<file path="src/rtl/uart_tx_arbiter.sv">
// Round-robin arbiter that shares one UART transmitter between N_REQ
// byte producers. A grant is held for a whole message, so messages never
// interleave on the line. A stalled message is dropped after MAX_GAP idle
// cycles.
module uart_tx_arbiter #(
  parameter int N_REQ   = 4,
  parameter int W       = 8,
  parameter int MAX_GAP = 1023
) (
  input  logic                     clk,
  input  logic                     rst_n,
  input  logic [N_REQ-1:0]         req_valid,
  input  logic [N_REQ*W-1:0]       req_data,
  input  logic [N_REQ-1:0]         req_last,
  output logic [N_REQ-1:0]         req_ready,
  output logic [W-1:0]             tx_data,
  output logic                     tx_send,
  input  logic                     tx_rdy,
  output logic [$clog2(N_REQ)-1:0] grant_id,
  output logic                     busy,
  output logic                     abort
);

  localparam int IW = $clog2(N_REQ);
  localparam int GW = $clog2(MAX_GAP + 1);
  localparam logic [GW-1:0] GAP_MAX = GW'(MAX_GAP);

  localparam logic [1:0] S_IDLE      = 2'd0;
  localparam logic [1:0] S_LOAD      = 2'd1;
  localparam logic [1:0] S_WAIT_ACK  = 2'd2;
  localparam logic [1:0] S_WAIT_DONE = 2'd3;

  logic [1:0]    state;
  logic [IW-1:0] ptr;
  logic [GW-1:0] gap_cnt;
  logic          last_q;

  logic          found;
  logic [IW-1:0] pick;
  logic          sel_valid;
  logic          sel_last;
  logic [W-1:0]  sel_data;
  logic [IW-1:0] grant_next;
  logic          handshake;

  // Round-robin pick: first valid index at or above ptr, else wrap to the lowest valid index below it
  always_comb begin
    found = 1'b0;
    pick  = '0;
    for (int i = 0; i < N_REQ; i++) begin
      if (!found && req_valid[i] && (IW'(i) >= ptr)) begin
        found = 1'b1;
        pick  = IW'(i);
      end
    end
    for (int i = 0; i < N_REQ; i++) begin
      if (!found && req_valid[i]) begin
        found = 1'b1;
        pick  = IW'(i);
      end
    end
  end

  // Route the granted requester's valid/data/last onto a single set of wires
  always_comb begin
    sel_valid = 1'b0;
    sel_last  = 1'b0;
    sel_data  = '0;
    for (int i = 0; i < N_REQ; i++) begin
      if (grant_id == IW'(i)) begin
        sel_valid = req_valid[i];
        sel_last  = req_last[i];
        sel_data  = req_data[i*W +: W];
      end
    end
  end

  // Pointer value that places the current grant last in the next round
  always_comb begin
    if (grant_id == IW'(N_REQ - 1)) begin
      grant_next = '0;
    end else begin
      grant_next = grant_id + IW'(1);
    end
  end

  // Only the granted requester may see ready, and only while the transmitter is idle
  always_comb begin
    req_ready = '0;
    handshake = 1'b0;
    if (state == S_LOAD) begin
      handshake = tx_rdy && sel_valid;
      for (int i = 0; i < N_REQ; i++) begin
        if (grant_id == IW'(i)) begin
          req_ready[i] = tx_rdy && req_valid[i];
        end
      end
    end
  end

  assign busy = (state != S_IDLE);

  // Control FSM: grant lock, round-robin pointer, gap timeout and abort pulse
  always_ff @(posedge clk) begin
    if (!rst_n) begin
      state    <= S_IDLE;
      ptr      <= '0;
      gap_cnt  <= '0;
      grant_id <= '0;
      abort    <= 1'b0;
    end else begin
      abort <= 1'b0;
      case (state)
        S_IDLE: begin
          if (found) begin
            grant_id <= pick;
            gap_cnt  <= '0;
            state    <= S_LOAD;
          end
        end
        S_LOAD: begin
          if (handshake) begin
            gap_cnt <= '0;
            state   <= S_WAIT_ACK;
          end else if (!sel_valid) begin
            if (gap_cnt == GAP_MAX) begin
              abort <= 1'b1;
              ptr   <= grant_next;
              state <= S_IDLE;
            end else begin
              gap_cnt <= gap_cnt + GW'(1);
            end
          end
        end
        S_WAIT_ACK: begin
          if (!tx_rdy) begin
            state <= S_WAIT_DONE;
          end
        end
        S_WAIT_DONE: begin
          if (tx_rdy) begin
            if (last_q) begin
              ptr   <= grant_next;
              state <= S_IDLE;
            end else begin
              state <= S_LOAD;
            end
          end
        end
        default: state <= S_IDLE;
      endcase
    end
  end

  // Datapath: capture the byte and end-of-message flag on the handshake, pulse tx_send once
  always_ff @(posedge clk) begin
    if (!rst_n) begin
      tx_data <= '0;
      tx_send <= 1'b0;
      last_q  <= 1'b0;
    end else begin
      tx_send <= 1'b0;
      if (handshake) begin
        tx_data <= sel_data;
        tx_send <= 1'b1;
        last_q  <= sel_last;
      end
    end
  end

endmodule

</file>
<file path="config.mk">
export PLATFORM = ihp-sg13g2
export DESIGN_NAME = uart_tx_arbiter
export DESIGN_NICKNAME = d
export VERILOG_FILES = /design/src/rtl/uart_tx_arbiter.sv
export SDC_FILE = /design/constraint.sdc
export NUM_CORES = 1
export LEC_CHECK = 0
export BUFFER_PORTS_ARGS = -buffer_cell sg13g2_buf_2
export CAP_MARGIN = 20
export CORE_UTILIZATION = 50
export CTS_CLUSTER_DIAMETER = 50
export DETAILED_ROUTE_END_ITERATION = 10
export PLACE_DENSITY = 0.79
export SYNTH_ARGS = -nofsm -noshare
export SYNTH_HDL_FRONTEND = slang
export SYNTH_SLANG_ARGS = --single-unit
</file>
<file path="constraint.sdc">
create_clock -name clk -period 2.3 [get_ports clk]
set_input_delay 0.345 -clock clk [delete_from_list [all_inputs] [get_ports clk]]
set_output_delay 0.345 -clock clk [all_outputs]
set_load 0.03 [all_outputs]
</file>
<file path="ihp-sg13g2_excerpts/config.mk">
# Excerpt of ihp-sg13g2/config.mk
# The design's config.mk overrides what is set with ?=.
export DONT_USE_CELLS += \
sg13g2_lgcp_1 \
sg13g2_sighold \
sg13g2_slgcp_1 \
sg13g2_dfrbp_2
export MIN_ROUTING_LAYER    ?= Metal2
export MAX_ROUTING_LAYER    ?= Metal5
</file>
<file path="ihp-sg13g2_excerpts/tech.lef">
# Excerpt of ihp-sg13g2/lef/sg13g2_tech.lef
LAYER Metal2
  TYPE ROUTING ;
  DIRECTION VERTICAL ;
  PITCH 0.48 ;
  WIDTH 0.20 ;
END Metal2
LAYER Metal3
  TYPE ROUTING ;
  DIRECTION HORIZONTAL ;
  PITCH 0.42 ;
  WIDTH 0.20 ;
END Metal3
LAYER Metal4
  TYPE ROUTING ;
  DIRECTION VERTICAL ;
  PITCH 0.48 ;
  WIDTH 0.20 ;
END Metal4
LAYER Metal5
  TYPE ROUTING ;
  DIRECTION HORIZONTAL ;
  PITCH 0.42 ;
  WIDTH 0.20 ;
END Metal5
# Excerpt of ihp-sg13g2/lef/sg13g2_stdcell.lef
SITE CoreSite
  CLASS CORE ;
  SIZE 0.48 BY 3.78 ;
END CoreSite
</file>
<file path="ihp-sg13g2_excerpts/setRC.tcl">
# Excerpt of ihp-sg13g2/setRC.tcl
# Resistance in kohm and capacitance in pF, per um of wire. Final timing uses extracted values instead.
set_layer_rc -layer Metal2 -resistance 2.53519E-03 -capacitance 1.69121E-04
set_layer_rc -layer Metal3 -resistance 1.54329E-03 -capacitance 1.82832E-04
set_layer_rc -layer Metal4 -resistance 6.31424E-04 -capacitance 1.66454E-04
set_layer_rc -layer Metal5 -resistance 6.84051E-04 -capacitance 8.57431E-05
set_wire_rc -signal -resistance 2.07259E-03 -capacitance 1.73072E-04
set_wire_rc -clock -resistance 2.48603E-03 -capacitance 1.44812E-04
</file>
<file path="ihp-sg13g2_excerpts/cells.lib">
/* Parts of the Liberty data used for synthesis and timing (excerpt, values as in the source). It
   holds, for a selection of cell families, the type with the most total area after synthesis of run
   1. Some cells of the worst setup path after synthesis of run 1 are included. Some of that path's
   arcs have their delay table, with only the index points near the path's slews and loads.
   Everything else is left out. */
/* ihp-sg13g2/lib/sg13g2_stdcell_typ_1p20V_25C.lib */
library (sg13g2_stdcell_typ_1p20V_25C) {
  delay_model : table_lookup;
  capacitive_load_unit (1,pf);
  leakage_power_unit : "1pW";
  time_unit : "1ns";
  voltage_unit : "1V";
  nom_temperature : 25;
  nom_voltage : 1.2;
  operating_conditions (sg13g2_stdcell_typ_1p20V_25C) {
    process : 1;
    temperature : 25;
    voltage : 1.2;
  }
  lu_table_template (TIMING_DELAY_7x7ds1) {
    variable_1 : input_net_transition;
    variable_2 : total_output_net_capacitance;
  }
  cell (sg13g2_a21oi_1) {
    area : 9.072;
    cell_leakage_power : 114.477;
    pin (Y) {
      direction : "output";
      function : "!((A1*A2)+B1)";
      max_capacitance : 0.3;
    }
    pin (A1) {
      direction : "input";
      capacitance : 0.00301392;
    }
    pin (A2) {
      direction : "input";
      capacitance : 0.00304949;
    }
    pin (B1) {
      direction : "input";
      capacitance : 0.00287829;
    }
  }
  cell (sg13g2_buf_1) {
    area : 7.2576;
    pin (X) {
      direction : "output";
      function : "A";
      max_capacitance : 0.3;
      timing () {
        related_pin : "A";
        timing_sense : positive_unate;
        timing_type : combinational;
        cell_rise (TIMING_DELAY_7x7ds1) {
          index_1 ("0.0966, 0.174");
          index_2 ("0.039, 0.0648, 0.108");
          values ( \
            "0.192875, 0.26469, 0.385024", \
            "0.214343, 0.286279, 0.406452" \
          );
        }
      }
    }
    pin (A) {
      direction : "input";
      capacitance : 0.00226339;
    }
  }
  cell (sg13g2_dfrbpq_1) {
    area : 48.9888;
    cell_leakage_power : 510.516;
    pin (Q) {
      direction : "output";
      function : "IQ";
      max_capacitance : 0.3;
      timing () {
        related_pin : "CLK";
        timing_sense : non_unate;
        timing_type : rising_edge;
        cell_rise (TIMING_DELAY_7x7ds1) {
          index_1 ("0.0186, 0.0966");
          index_2 ("0.0234, 0.039, 0.0648");
          values ( \
            "0.221556, 0.264872, 0.336742", \
            "0.259702, 0.303134, 0.374646" \
          );
        }
      }
    }
    pin (CLK) {
      direction : "input";
      capacitance : 0.00276968;
    }
    pin (D) {
      direction : "input";
      capacitance : 0.00141962;
    }
    pin (RESET_B) {
      direction : "input";
      capacitance : 0.00508666;
    }
    ff (IQ,IQN) {
      clear : "RESET_B'";
      clocked_on : "CLK";
      next_state : "D";
    }
  }
  cell (sg13g2_mux4_1) {
    area : 38.1024;
    cell_leakage_power : 464.975;
    pin (X) {
      direction : "output";
      function : "(A0*(!S0*!S1))+(A1*(S0*!S1))+(A2*(!S0*S1))+(A3*(S0*S1))";
      max_capacitance : 0.3;
    }
    pin (A0) {
      direction : "input";
      capacitance : 0.0027824;
    }
    pin (A1) {
      direction : "input";
      capacitance : 0.00275974;
    }
    pin (A2) {
      direction : "input";
      capacitance : 0.00278105;
    }
    pin (A3) {
      direction : "input";
      capacitance : 0.00284281;
    }
    pin (S0) {
      direction : "input";
      capacitance : 0.00824878;
    }
    pin (S1) {
      direction : "input";
      capacitance : 0.00501805;
    }
  }
  cell (sg13g2_nand2_1) {
    area : 7.2576;
    pin (Y) {
      direction : "output";
      function : "!(A*B)";
      max_capacitance : 0.3;
      timing () {
        related_pin : "A";
        timing_sense : negative_unate;
        timing_type : combinational;
        cell_fall (TIMING_DELAY_7x7ds1) {
          index_1 ("0.0966, 0.174, 0.3294");
          index_2 ("0.001, 0.0234");
          values ( \
            "0.0529312, 0.165599", \
            "0.0657727, 0.201198", \
            "0.083334, 0.257155" \
          );
        }
      }
    }
    pin (A) {
      direction : "input";
      capacitance : 0.00288593;
    }
    pin (B) {
      direction : "input";
      capacitance : 0.00297812;
    }
  }
  cell (sg13g2_nand2b_1) {
    area : 9.072;
    cell_leakage_power : 128.618;
    pin (Y) {
      direction : "output";
      function : "!(!A_N*B)";
      max_capacitance : 0.3;
    }
    pin (A_N) {
      direction : "input";
      capacitance : 0.00224218;
    }
    pin (B) {
      direction : "input";
      capacitance : 0.00302537;
    }
  }
  cell (sg13g2_nor3_1) {
    area : 9.072;
    pin (Y) {
      direction : "output";
      function : "!(A+B+C)";
      max_capacitance : 0.3;
      timing () {
        related_pin : "C";
        timing_sense : negative_unate;
        timing_type : combinational;
        cell_rise (TIMING_DELAY_7x7ds1) {
          index_1 ("0.0186, 0.0966, 0.174");
          index_2 ("0.001, 0.0234, 0.039, 0.0648");
          values ( \
            "0.05497, 0.255903, 0.392517, 0.618077", \
            "0.079928, 0.28532, 0.42247, 0.648649", \
            "0.0963977, 0.315647, 0.452484, 0.678887" \
          );
        }
      }
    }
    pin (A) {
      direction : "input";
      capacitance : 0.00301098;
    }
    pin (B) {
      direction : "input";
      capacitance : 0.00302226;
    }
    pin (C) {
      direction : "input";
      capacitance : 0.00289876;
    }
  }
}
</file>
Word level (Yosys, flattened, before mapping)
Index checks and enable logic that the tools add are counted.

Muxes and demuxes: 55. Eq/ne operators: 17. Reductions and logical operators: 32. Add/sub/neg operators: 2. Bitwise gates (word level): 2. $lt $le $gt $ge: 3.

Operators by type and width (count): $mux W10 (4); $mux W2 (18); $mux W8 (4); $mux W1 (25); $pmux W10 S2 (1); $logic_and A1 B1 Y1 (15); $ne A2 B2 Y1 const B (6); $add A10 B1 Y10 const B (1); $eq A10 B10 Y1 const B (1); $eq A2 B2 Y1 const B (4); $pmux W2 S4 (1); $logic_not A1 Y1 (7); $ne A3 B3 Y1 const B (2); $reduce_and A6 Y1 (1); $reduce_bool A2 Y1 (3); $reduce_and A5 Y1 (1); $eq A2 B1 Y1 const B (2); $ge A1 B2 Y1 const A (2); $logic_not A2 Y1 (2); $mux W4 (1); $pmux W2 S2 (1); $reduce_and A4 Y1 (1); $reduce_or A4 Y1 (1); $ne A3 B2 Y1 const B (1); 5 further kinds (6).

Input port bits: 43. Flip-flop bits (word level): 27. Word-level logic and storage cells: 119. Output and inout bits: 17.

Longest topological paths before layout
Gate-level depths: netlist of run 1.

Depth in word-level cells: 28. Depth in mapped cells: 7. Depth with buffers taken out: 4.

Worst setup path before layout of run 1
Ideal clock, no wire load.

Path type: register to output. From: register grant_id[0]. To: output port req_ready[1]. Setup slack: 887 ps. Data required time: 1955 ps. Stages on the path, launching flop included: 5. Arrival time: 1068 ps. Buffers on the path: 2. Path through: dfrbpq_1 > buf_2 > buf_1 > nand2_1 > nor3_1.

Cells in the longest elaborated chain, start to end: 3.

Ends and longest elaborated chain: start, declared (RTL line 19) `output logic [$clog2(N_REQ)-1:0] grant_id,`; start signal, assigned (RTL line 116) `grant_id <= pick;`; $eq A2 B1 Y1 (RTL line 94) `if (grant_id == IW'(i)) begin`; $mux W1 (RTL line 94); $mux W4 (RTL line 91) `if (state == S_LOAD) begin`; end, declared (RTL line 15) `output logic [N_REQ-1:0] req_ready,`.

No other way between the ends.

Worst setup path in the final report of run 1
From: register grant_id[1]. To: register gap_cnt[5].

Cells in the longest elaborated chain, start to end: 9. Elaborated cells on any way between the ends: 15. Those cells by class: 5 x eq/ne; 7 x mux; 3 x reduce/logical.

Ends and longest elaborated chain: $logic_not A2 Y1 (RTL line 70) `if (grant_id == IW'(i)) begin`; $mux W1 (3 in a row) (RTL line 70); $mux W1 (*) (RTL line 70); $logic_and A1 B1 Y1 (RTL line 92) `handshake = tx_rdy && sel_valid;`; $mux W1 (RTL line 91); $ne A3 B3 Y1 (no source line) or $mux W10 (tied branches); $reduce_and A4 Y1 (no source line) or $pmux W10 S2 (tied branches); end signal, assigned (RTL line 131) `gap_cnt <= gap_cnt + GW'(1);`; end, declared (RTL line 35) `logic [GW-1:0] gap_cnt;`.

Every way passes the cells marked *; elsewhere a longest branch is shown, timed or not. A chain may end at the register's enable or synchronous reset.

Use of the excerpt's cells after synthesis of run 1
Cells by type: dfrbpq_1 (count 27, area 1322.7 sq um); mux4_1 (count 10, area 381.0 sq um); nand2b_1 (count 17, area 154.2 sq um); a21oi_1 (count 16, area 145.2 sq um); nand2_1 (count 18, area 130.6 sq um); buf_1 (count 7, area 50.8 sq um); nor3_1 (count 3, area 27.2 sq um); types not in the excerpt (24) (count 89, area 968.9 sq um); total (count 187, area 3180.6 sq um).

Cell delays on the worst setup path before layout of run 1
Ideal clock, no wire load.

Path type: register to output. Clock arrival at the launching flip-flop: 0.0000 ns.

Arcs: dfrbpq_1 (timing arc CLK -> Q, transitions rise -> rise, input slew 0.0000 ns, fanout 2, load capacitance 0.0327 pF, arc delay 0.2382 ns, arrival at the output 0.2382 ns); buf_2 (timing arc A -> X, transitions rise -> rise, input slew 0.1402 ns, fanout 8, load capacitance 0.0664 pF, arc delay 0.2066 ns, arrival at the output 0.4448 ns); buf_1 (timing arc A -> X, transitions rise -> rise, input slew 0.1442 ns, fanout 10, load capacitance 0.0428 pF, arc delay 0.2167 ns, arrival at the output 0.6615 ns); nand2_1 (timing arc A -> Y, transitions rise -> fall, input slew 0.1824 ns, fanout 1, load capacitance 0.0028 pF, arc delay 0.0779 ns, arrival at the output 0.7394 ns); nor3_1 (timing arc C -> Y, transitions fall -> rise, input slew 0.0573 ns, fanout 1, load capacitance 0.0300 pF, arc delay 0.3284 ns, arrival at the output 1.0678 ns).

Arrival time: 1.0678 ns. Data required time: 1.9550 ns. Setup slack: 0.8872 ns.

==> results of run 1 <==
[stage by stage]
| step | utilization | cell area, sq um |
|---|---|---|
| 2_1_floorplan | - | 3370 |
| 3_3_place_gp | 0.644 | 3860 |
| 3_5_place_dp | 0.644 | 3860 |
| 4_1_cts | 0.657 | 3930 |
| 5_1_grt | 0.657 | 3930 |
| 6_report | 0.657 | 3930 |
[synthesized netlist by cell type (all sizes together)]
library cell  count  area, sq um
and2              2         18.1
nand2b           17          154
mux2              5         90.7
nor2              7         50.8
xnor2             1         14.5
and3              2         25.4
nor2b             5         45.4
tiehi             1         7.26
inv              15         81.6
nand3             9         81.6
nand3b            1         12.7
nand2            20          152
o21ai            10         90.7
buf              11          143
a21oi            17          160
nor4              2         21.8
nand4             4         43.5
mux4             10          381
or2               1         9.07
a221oi           10          145
nor3              4         43.5
and4              5         72.6
a21o              1         12.7
dfrbpq           27         1320
[critical path: stages, from the launching register on]
cell and delay, ns:
dfrbpq_1 0.29, mux4_1 0.35, a221oi_1 0.39, buf_1 0.25
nand3_1 0.12, a221oi_1 0.15
[registers in the layout, summed over array words and instances, names as in the netlist]
name,count
abort,1
state,2
tx_send,1
tx_data,8
gap_cnt,10
ptr,2
grant_id,2
last_q,1
[path summary, 6_finish.rpt]
path / from / to / slack (ns) / depth (start not counted)
worst max-delay path: grant_id[1] / gap_cnt[5] / 0.61 / 5
worst min-delay path: tx_data[1] / tx_data[1] / 0.30 / 2
worst max register to register: grant_id[1] / gap_cnt[5] / 0.61 / 5
worst min register to register: tx_data[1] / tx_data[1] / 0.30 / 2
[layout make-up]
class | instances | area share
tie cells | 27 | 0.0498
repair buffers | 72 | 0.160
inverters | 15 | 0.0208
clock buffers | 5 | 0.0185
flip-flops and latches | 27 | 0.336
clock inverters | 1 | 0.00138
multi-input cells | 133 | 0.413
[power groups by stage]
| stage | Combinational (mW) | Sequential, mW | Clock, mW |
|---|---|---|---|
| final | 0.177 | 0.666 | 0.178 |
| after global routing | 0.194 | 0.666 | 0.205 |
| after CTS | 0.177 | 0.666 | 0.186 |
| after detailed placement | 0.176 | 0.675 | 0 |
| after global placement | 0.174 | 0.674 | 0 |
| after floorplan | 0.124 | 0.681 | 0 |
[per-layer routing]
layer | vias to the layer above | track usage
Metal1 | 869 | -
Metal2 | 674 | 0.196
Metal3 | 29 | 0.0887
Metal4 | 0 | 0
Metal5 | - | 0
[cells by family (layout without fill, tap and decap cells)]
kind of cell | Yosys count | after routing | synth area share
and+or+nand+nor | 79 | 79 | 0.230
AOI/OAI and AO/OA | 38 | 38 | 0.128
DFF | 27 | 27 | 0.416
buffers and inverters | 26 | 93 | 0.0707
muxes | 15 | 15 | 0.148
other | 1 | 27 | 0.00228
xor gates and xnor gates | 1 | 1 | 0.00456
==> flow_metrics.env, run 1 <==
export IMPL_status="finished clean"
export IMPL_start_kind="flop"
export IMPL_drc_errors=0
export IMPL_clock_skew_ns=0.00340
export IMPL_fillers=321
export IMPL_fin_crit_sh=0.735
export IMPL_via_per_inst=5.61
export IMPL_die_area_sq_um=13200
export IMPL_hp_class="reg -> reg"
export IMPL_core_area_sq_um=5990
export IMPL_layout_min_cycle_time_ns=1.69
export IMPL_drive_above_1_share=0.243
export IMPL_port_buffers=59
export IMPL_grt_overflow=0
export IMPL_ys_seq_elements=27
export IMPL_grt_pass1_wl_mm=9.80
export IMPL_comb_power_share=0.173
export IMPL_row_count=20
export IMPL_place_ws_ns=0.567
export IMPL_slew_viol_final=0
export IMPL_hold_buffers=0
export IMPL_insertion_delay_ns=0.19
export IMPL_switchingPower_mw=0.198
export IMPL_pwr_share_clk=0.175
export IMPL_cp_data_arrival_time_ns=1.75
export IMPL_antenna_found_initial=0
export IMPL_ctsResizeCount=0
export IMPL_end_kind="flop"
export IMPL_rsz0062_at_grt="false"
export IMPL_wl_per_cell_um=22.0
export IMPL_register_area_sq_um=1320
export IMPL_cts_root_buf="buf_4"
export IMPL_initial_core_util=0.531
export IMPL_drv_fanout=0
export IMPL_peakVddDrop_mv=1.58
export IMPL_cts_tree="done"
export IMPL_vias=1572
export IMPL_antenna_left=0
export IMPL_die_y_um=115
export IMPL_first_global_vias=1559
export IMPL_drv_cap=0
export IMPL_hold_viol_final=0
export IMPL_postCtsSetupBuffers=0
export IMPL_crit_path_max_fanout=8
export IMPL_clockBufferDepth=2
export IMPL_num_antenna_cells=0
export IMPL_grt_util_all_layers=0.0678
export IMPL_nets=324
export IMPL_syn_area_per_cell_sq_um=17.0
export IMPL_hpwl_mm=5.02
export IMPL_clock_sinks=27
export IMPL_grt_max_degree=9
export IMPL_ys_seq_area_frac=0.416
export IMPL_drtPass1Iterations=4
export IMPL_p_seq_frac=0.652
export IMPL_p_int_mw=0.823
export IMPL_gp_congestion=0.502
export IMPL_netSwitchingFraction=0.194
export IMPL_layout_commonest_cell="buf_2"
export IMPL_cp_required_ns=2.36
export IMPL_fin_setup_tns_ns=0
export IMPL_layout_setup_ws_ns=0.609
export IMPL_power_density_nw_per_um2=260
export IMPL_timing_hold_ws_ns=0.299
export IMPL_wl_metal4_um=118
export IMPL_yosysWarnings=1
export IMPL_topRoutingLayerUsed="Metal4"
export IMPL_yosysUniqueCellTypes=31
export IMPL_finalSetupViolations=0
export IMPL_dr_wl_metal3_mm=2.25
export IMPL_wl_mm=6.15
export IMPL_area_growth_pct=23.7
export IMPL_mostFrequentLayoutCells="59 x buf_2, 27 x dfrbpq_1, 27 x tiehi, 18 x nand2_1, 17 x nand2b_1"
export IMPL_nWellTaps=0
export IMPL_slew_headroom=0.835
export IMPL_multi_input_area_sq_um=1630
export IMPL_drt_initial_drc_count=105
export IMPL_fin_cells=280
export IMPL_numCtsBuffers=5
export IMPL_power_mw=1.02
export IMPL_htree_levels=2
export IMPL_clkTransAtPathRegs_ns=0.05
export IMPL_die_w_um=115
export IMPL_crit_type="reg -> reg"
export IMPL_synth_area_sq_um=3180
export IMPL_max_slew_worst_pin_slew_ns=0.413
export IMPL_syn_inst=187
export IMPL_leakagePower_nw=145
export IMPL_dp_cells=274
export IMPL_max_freq_mhz=591
export IMPL_wl_metal2_mm=3.78
export IMPL_io_pins=60
Power figures use the tool's default switching activity.
==> inputs of run 2 (changes only) <==
ABC_AREA = 1   (was default)
clock period = 1.57 ns   (was 2.3 ns; I/O delays follow)
==> run 2 against run 1 <==
  * Core utilization grew 2.2 points
  * Largest power group unchanged
  * Non-clock buffer count is 5 higher
  * Critical path type unchanged
  * Critical path depth up 5
  * First-iteration DRC count is 27% lower
==> flow_metrics.env, run 2 <==
export IMPL_grt_util_all_layers=0.0723
export IMPL_die_area_sq_um=13200
export IMPL_syn_area_per_cell_sq_um=12.8
export IMPL_clock_sinks=27
export IMPL_drive_above_1_share=0.256
export IMPL_hold_viol_final=0
export IMPL_hpwl_mm=5.64
export IMPL_initial_core_util=0.532
export IMPL_start_kind="flop"
export IMPL_largest_reg_flops=10
export IMPL_max_slew_worst_pin_slew_ns=0.245
export IMPL_status="finished clean"
export IMPL_nWellTaps=0
export IMPL_hp_class="in -> reg"
export IMPL_drv_cap=0
export IMPL_wl_mm=6.69
export IMPL_insertion_delay_ns=0.20
export IMPL_via_per_inst=5.29
export IMPL_power_density_nw_per_um2=603
export IMPL_grt_pass1_wl_mm=10.8
export IMPL_regMostFlops="gap_cnt"
export IMPL_htree_levels=2
export IMPL_clkTransAtPathRegs_ns=0.05
export IMPL_synth_area_sq_um=3180
export IMPL_cp_data_arrival_time_ns=1.52
export IMPL_hold_buffers=0
export IMPL_fin_cells=351
export IMPL_vias=1857
export IMPL_hold_start="rst_n"
export IMPL_nets=395
export IMPL_clockBufferDepth=2
export IMPL_die_w_um=115
export IMPL_gp_congestion=0.440
export IMPL_fin_crit_sh=0.912
export IMPL_synth_top_area_cell="dfrbpq_1"
export IMPL_peakVddDrop_mv=3.81
export IMPL_slew_headroom=0.902
export IMPL_dr_wl_metal3_mm=2.90
export IMPL_wl_metal4_um=82
export IMPL_syn_inst=248
export IMPL_port_buffers=59
export IMPL_cp_required_ns=1.65
export IMPL_yosysTopAreaCellShare=0.415
export IMPL_drtPass1Iterations=4
export IMPL_reg_top3="gap_cnt (10), tx_data (8)"
export IMPL_grt_max_degree=9
export IMPL_multi_input_area_sq_um=1590
export IMPL_numCtsBuffers=5
export IMPL_num_antenna_cells=0
export IMPL_slew_viol_final=0
export IMPL_area_growth_pct=27.7
export IMPL_drc_errors=0
export IMPL_clock_skew_ns=0.00700
export IMPL_yosysMostFrequentCell="nand2_1"
export IMPL_row_count=20
export IMPL_max_freq_mhz=698
export IMPL_drt_initial_drc_count=77
export IMPL_rsz0062_at_grt="false"
export IMPL_ys_seq_elements=27
export IMPL_yosysUniqueCellTypes=24
export IMPL_dp_cells=340
export IMPL_antenna_found_initial=0
export IMPL_synthFlopType="dfrbpq_1"
export IMPL_final_core_util=0.679
export IMPL_ys_top_cells_by_area="dfrbpq_1 42%, a21oi_1 8.3%, nand2_1 7.8%, nand3_1 7.1%, nor2_1 7.1%"
export IMPL_mostFrequentLayoutCells="61 x buf_2, 34 x nand2_1, 32 x inv_1, 31 x nor2_1, 29 x a21oi_1"
export IMPL_drv_fanout=0
export IMPL_first_global_vias=1844
export IMPL_leakagePower_nw=138
export IMPL_cts_tree="done"
export IMPL_core_area_sq_um=5990
export IMPL_crit_path_max_fanout=5
export IMPL_ys_seq_area_frac=0.415
export IMPL_crit_type="reg -> reg"
export IMPL_r2r_start="gap_cnt[1]"
export IMPL_yosysWarnings=1
export IMPL_critPathLaunch="gap_cnt[1]"
export IMPL_antenna_left=0
export IMPL_register_area_sq_um=1320
export IMPL_finalSetupViolations=0
export IMPL_fin_setup_tns_ns=0
export IMPL_layout_min_cycle_time_ns=1.43
export IMPL_cts_root_buf="buf_4"
export IMPL_grt_overflow=0
export IMPL_synthTopCellsByCount="34 x nand2_1, 31 x inv_1, 31 x nor2_1"
export IMPL_end_kind="flop"
export IMPL_die_y_um=115
export IMPL_fillers=320
export IMPL_wl_metal2_mm=3.71
export IMPL_layout_commonest_cell="buf_2"
export IMPL_wl_per_cell_um=19.1
export IMPL_io_pins=60
[run 2: cell types whose count changed in the layout (fill, tap and decap cells not counted), moves of 10 or more]
cell	previous run	this run
nor2_1	7	31
a21oi_1	16	29
nand2b_1	17	2
inv_1	16	32
nand3_1	9	25
mux4_1	10	0
a221oi_1	10	0
nand2_1	18	34
nor2_2	0	13
a22oi_1	0	18
[run 2: timing repair]
action / 4_1_cts / 5_1_grt
endpoints found under the setup margin: 0 / 14
gates resized for setup: 0 / 1
setup buffers: 0 / 5
[run 2: cell families after synthesis]
group,Yosys count,share of synthesized area
simple gates,129,0.345
compound gates,50,0.153
buf+inv,41,0.0843
flops,27,0.415
other cells,1,0.00228
[run 2: path summary, 6_finish.rpt]
check                           slack (ns)    endpoint  cells past startpoint
worst max-delay path                  0.14  gap_cnt[3]                     10
worst min register to register        0.30  gap_cnt[6]                      2
worst min-delay path                  0.23  gap_cnt[3]                      3
worst max register to register        0.14  gap_cnt[3]                     10
[run 2: where the power goes]
part	internal (mW)	switching, mW
Sequential	1.13	0.0854
Combinational	0.359	0.612
Clock	0.120	0.151
Total	1.61	0.848
[run 2: per-stage QoR]
stage               area [sq um]  hold WS, ns  setup slack (ns)  power, mW
global route                4070        0.231           0.00579       2.62
global placement            3940        0.288            0.0435       2.17
CTS                         4020        0.229            0.0211       2.46
detailed placement          3940        0.289            0.0318       2.19
finish                      4070        0.233             0.138       2.45
floorplan                   3370        0.270             0.245       1.92
[run 2: layout make-up]
cell class | instances | area share
timing repair buffer | 77 | 0.166
sequential | 27 | 0.325
tie | 27 | 0.0482
multi-input combinational | 179 | 0.392
clock buffer | 5 | 0.0178
inverter | 35 | 0.0495
clock inverter | 1 | 0.00134
[run 2: per-layer routing]
layer,up-vias,GRT usage,share of wire
Metal5,-,0,0
Metal4,0,0,0.012
Metal3,23,0.107,0.43
Metal2,814,0.193,0.55
Metal1,1020,-,-
[run 2: worst max-delay path, cell delays in order (launching register included)]
cell,delay (ns)
dfrbpq_1,0.22
nand2_2,0.09
nor3_2,0.10
nand4_1,0.17
nor3_1,0.23
nand3_1,0.17
buf_2,0.13
nand2_2,0.05
inv_4,0.05
nor2_2,0.06
nor2_2,0.04
==> inputs of run 3 (changes only) <==
GPL_TIMING_DRIVEN = 0   (was default)
==> run 3 against run 2 <==
  * Global-route usage increased by 0.34 points
  * Setup slack improved by 0.018 ns
  * Largest power group unchanged
  * Critical endpoint is now gap_cnt[8]
  * Register-to-register slack improved by 0.02 ns
  * Clock-buffer cell count is the same
  * Clock skew fell by 0.0033 ns
  * Critical path type unchanged
==> flow_metrics.env, run 3 (synthesis results as in run 2) <==
export IMPL_regMostFlops="gap_cnt"
export IMPL_drc_errors=0
export IMPL_initial_core_util=0.532
export IMPL_clkTransAtPathRegs_ns=0.05
export IMPL_antenna_left=0
export IMPL_port_buffers=59
export IMPL_area_growth_pct=30.1
export IMPL_drtPass1Iterations=4
export IMPL_hp_class="in -> reg"
export IMPL_drv_fanout=0
export IMPL_crit_chain="nand2_1 > nand2_1 > nand2_1 > nor3_2 > nand3_1 > nand2_1 > nor2b_2 > buf_4 > buf_2 > nand3_1 > nand2_1 > a21oi_1"
export IMPL_leakagePower_nw=132
export IMPL_drv_cap=0
export IMPL_reg_top3="gap_cnt (10), tx_data (8)"
export IMPL_fin_crit_sh=0.901
export IMPL_slew_headroom=0.901
export IMPL_design_area_sq_um=4140
export IMPL_die_y_um=115
export IMPL_drive_above_1_share=0.282
export IMPL_finalSetupViolations=0
export IMPL_cts_tree="done"
export IMPL_reg2reg_depth=12
export IMPL_wl_metal2_mm=4.03
export IMPL_regToRegSetupSlack_ns=0.16
export IMPL_grt_pass1_wl_mm=11.2
export IMPL_gp_congestion=0.438
export IMPL_largest_reg_flops=10
export IMPL_htree_levels=2
export IMPL_drt_initial_drc_count=108
export IMPL_die_area_sq_um=13200
export IMPL_grt_overflow=0
export IMPL_mostFrequentLayoutCells="64 x buf_2, 34 x nand2_1, 32 x inv_1, 31 x nor2_1, 29 x a21oi_1"
export IMPL_max_slew_worst_pin_slew_ns=0.248
export IMPL_core_area_sq_um=5990
export IMPL_hold_buffers=0
export IMPL_via_per_inst=5.40
export IMPL_fin_setup_tns_ns=0
export IMPL_end_kind="flop"
export IMPL_cpLargestDelayFamily="simple AND/OR/NAND/NOR gates"
export IMPL_cp_data_arrival_time_ns=1.48
export IMPL_nets=398
export IMPL_grt_util_all_layers=0.0757
export IMPL_antenna_found_initial=0
export IMPL_fin_cells=354
export IMPL_whs_path_depth=3
export IMPL_placed_cell_area_sq_um=3980
export IMPL_clock_skew_ns=0.00372
export IMPL_cts_root_buf="buf_4"
export IMPL_cp_depth=12
export IMPL_cpMostUsedCell="nand2_1"
export IMPL_insertion_delay_ns=0.20
export IMPL_die_w_um=115
export IMPL_num_antenna_cells=0
export IMPL_wl_metal4_um=195
export IMPL_fillers=333
export IMPL_cp_slowest_stage_delay_ns=0.23
export IMPL_dr_wl_metal3_mm=2.88
export IMPL_hpwl_mm=5.80
export IMPL_numCtsBuffers=5
export IMPL_start_kind="flop"
export IMPL_nWellTaps=0
export IMPL_clockBufferDepth=2
export IMPL_wl_mm=7.11
export IMPL_dp_cells=343
export IMPL_peakVddDrop_mv=7.05
export IMPL_slew_viol_final=0
export IMPL_status="finished clean"
export IMPL_slowest_stage="dfrbpq_1"
export IMPL_io_pins=60
export IMPL_crit_type="reg -> reg"
export IMPL_vias=1912
export IMPL_grt_max_degree=9
export IMPL_clock_sinks=27
export IMPL_max_freq_mhz=707
export IMPL_crit_path_max_fanout=8
export IMPL_layout_commonest_cell="buf_2"
export IMPL_hold_viol_final=0
export IMPL_power_density_nw_per_um2=616
export IMPL_layout_min_cycle_time_ns=1.41
export IMPL_path_buf_inv=2
export IMPL_row_count=20
export IMPL_cp_required_ns=1.64
export IMPL_wl_per_cell_um=20.1
export IMPL_first_global_vias=1869
-- run 3: path summary, 6_finish.rpt --
path         startpoint          to
max              ptr[1]  gap_cnt[8]
min               rst_n       abort
max reg2reg      ptr[1]  gap_cnt[8]
min reg2reg  tx_data[6]  tx_data[6]
-- run 3: per-layer routing --
layer / track usage / vias to the layer above / part of all wire
Metal2: 0.204 / 822 / 0.57
Metal1: - / 1029 / -
Metal3: 0.110 / 59 / 0.40
Metal4: 0 / 2 / 0.027
Metal5: 0 / - / 0.00042
-- run 3: where the power goes --
group	internal, mW	switching (mW)
clock	0.120	0.148
combinational	0.421	0.651
sequential	1.13	0.0818
total	1.67	0.881
-- run 3: what timing repair did --
action	4_1_cts	5_1_grt
setup buffers	3	2
resized for setup	4	9
pin swaps	1	1
setup endpoints to repair	17	18
-- run 3: metrics by stage --
stage               worst slack (ns)   util  hold slack [ns]  total power [mW]
floorplan                      0.245      -            0.270              1.92
global placement               0.162  0.653            0.286              2.15
detailed placement            -0.134  0.665            0.297              2.21
CTS                           0.0317  0.683            0.272              2.49
global route                -0.00286  0.692            0.304              2.73
finish                         0.156  0.692            0.298              2.55
-- run 3: area by class of cell --
class                      count  area (sq um)  area share
inverter                      35           201      0.0486
clock buffer                   5          72.6      0.0175
multi-input combinational    179          1600       0.386
tie                           27           196      0.0473
buffer                         6          67.1      0.0162
timing repair buffer          74           675       0.163
clock inverter                 1          5.44     0.00131
sequential                    27          1330       0.320
-- run 3: worst min-delay path, cell delays in order --
cell and delay, ns:
buf_2 0.06, inv_1 0.09, nor4_1 0.07
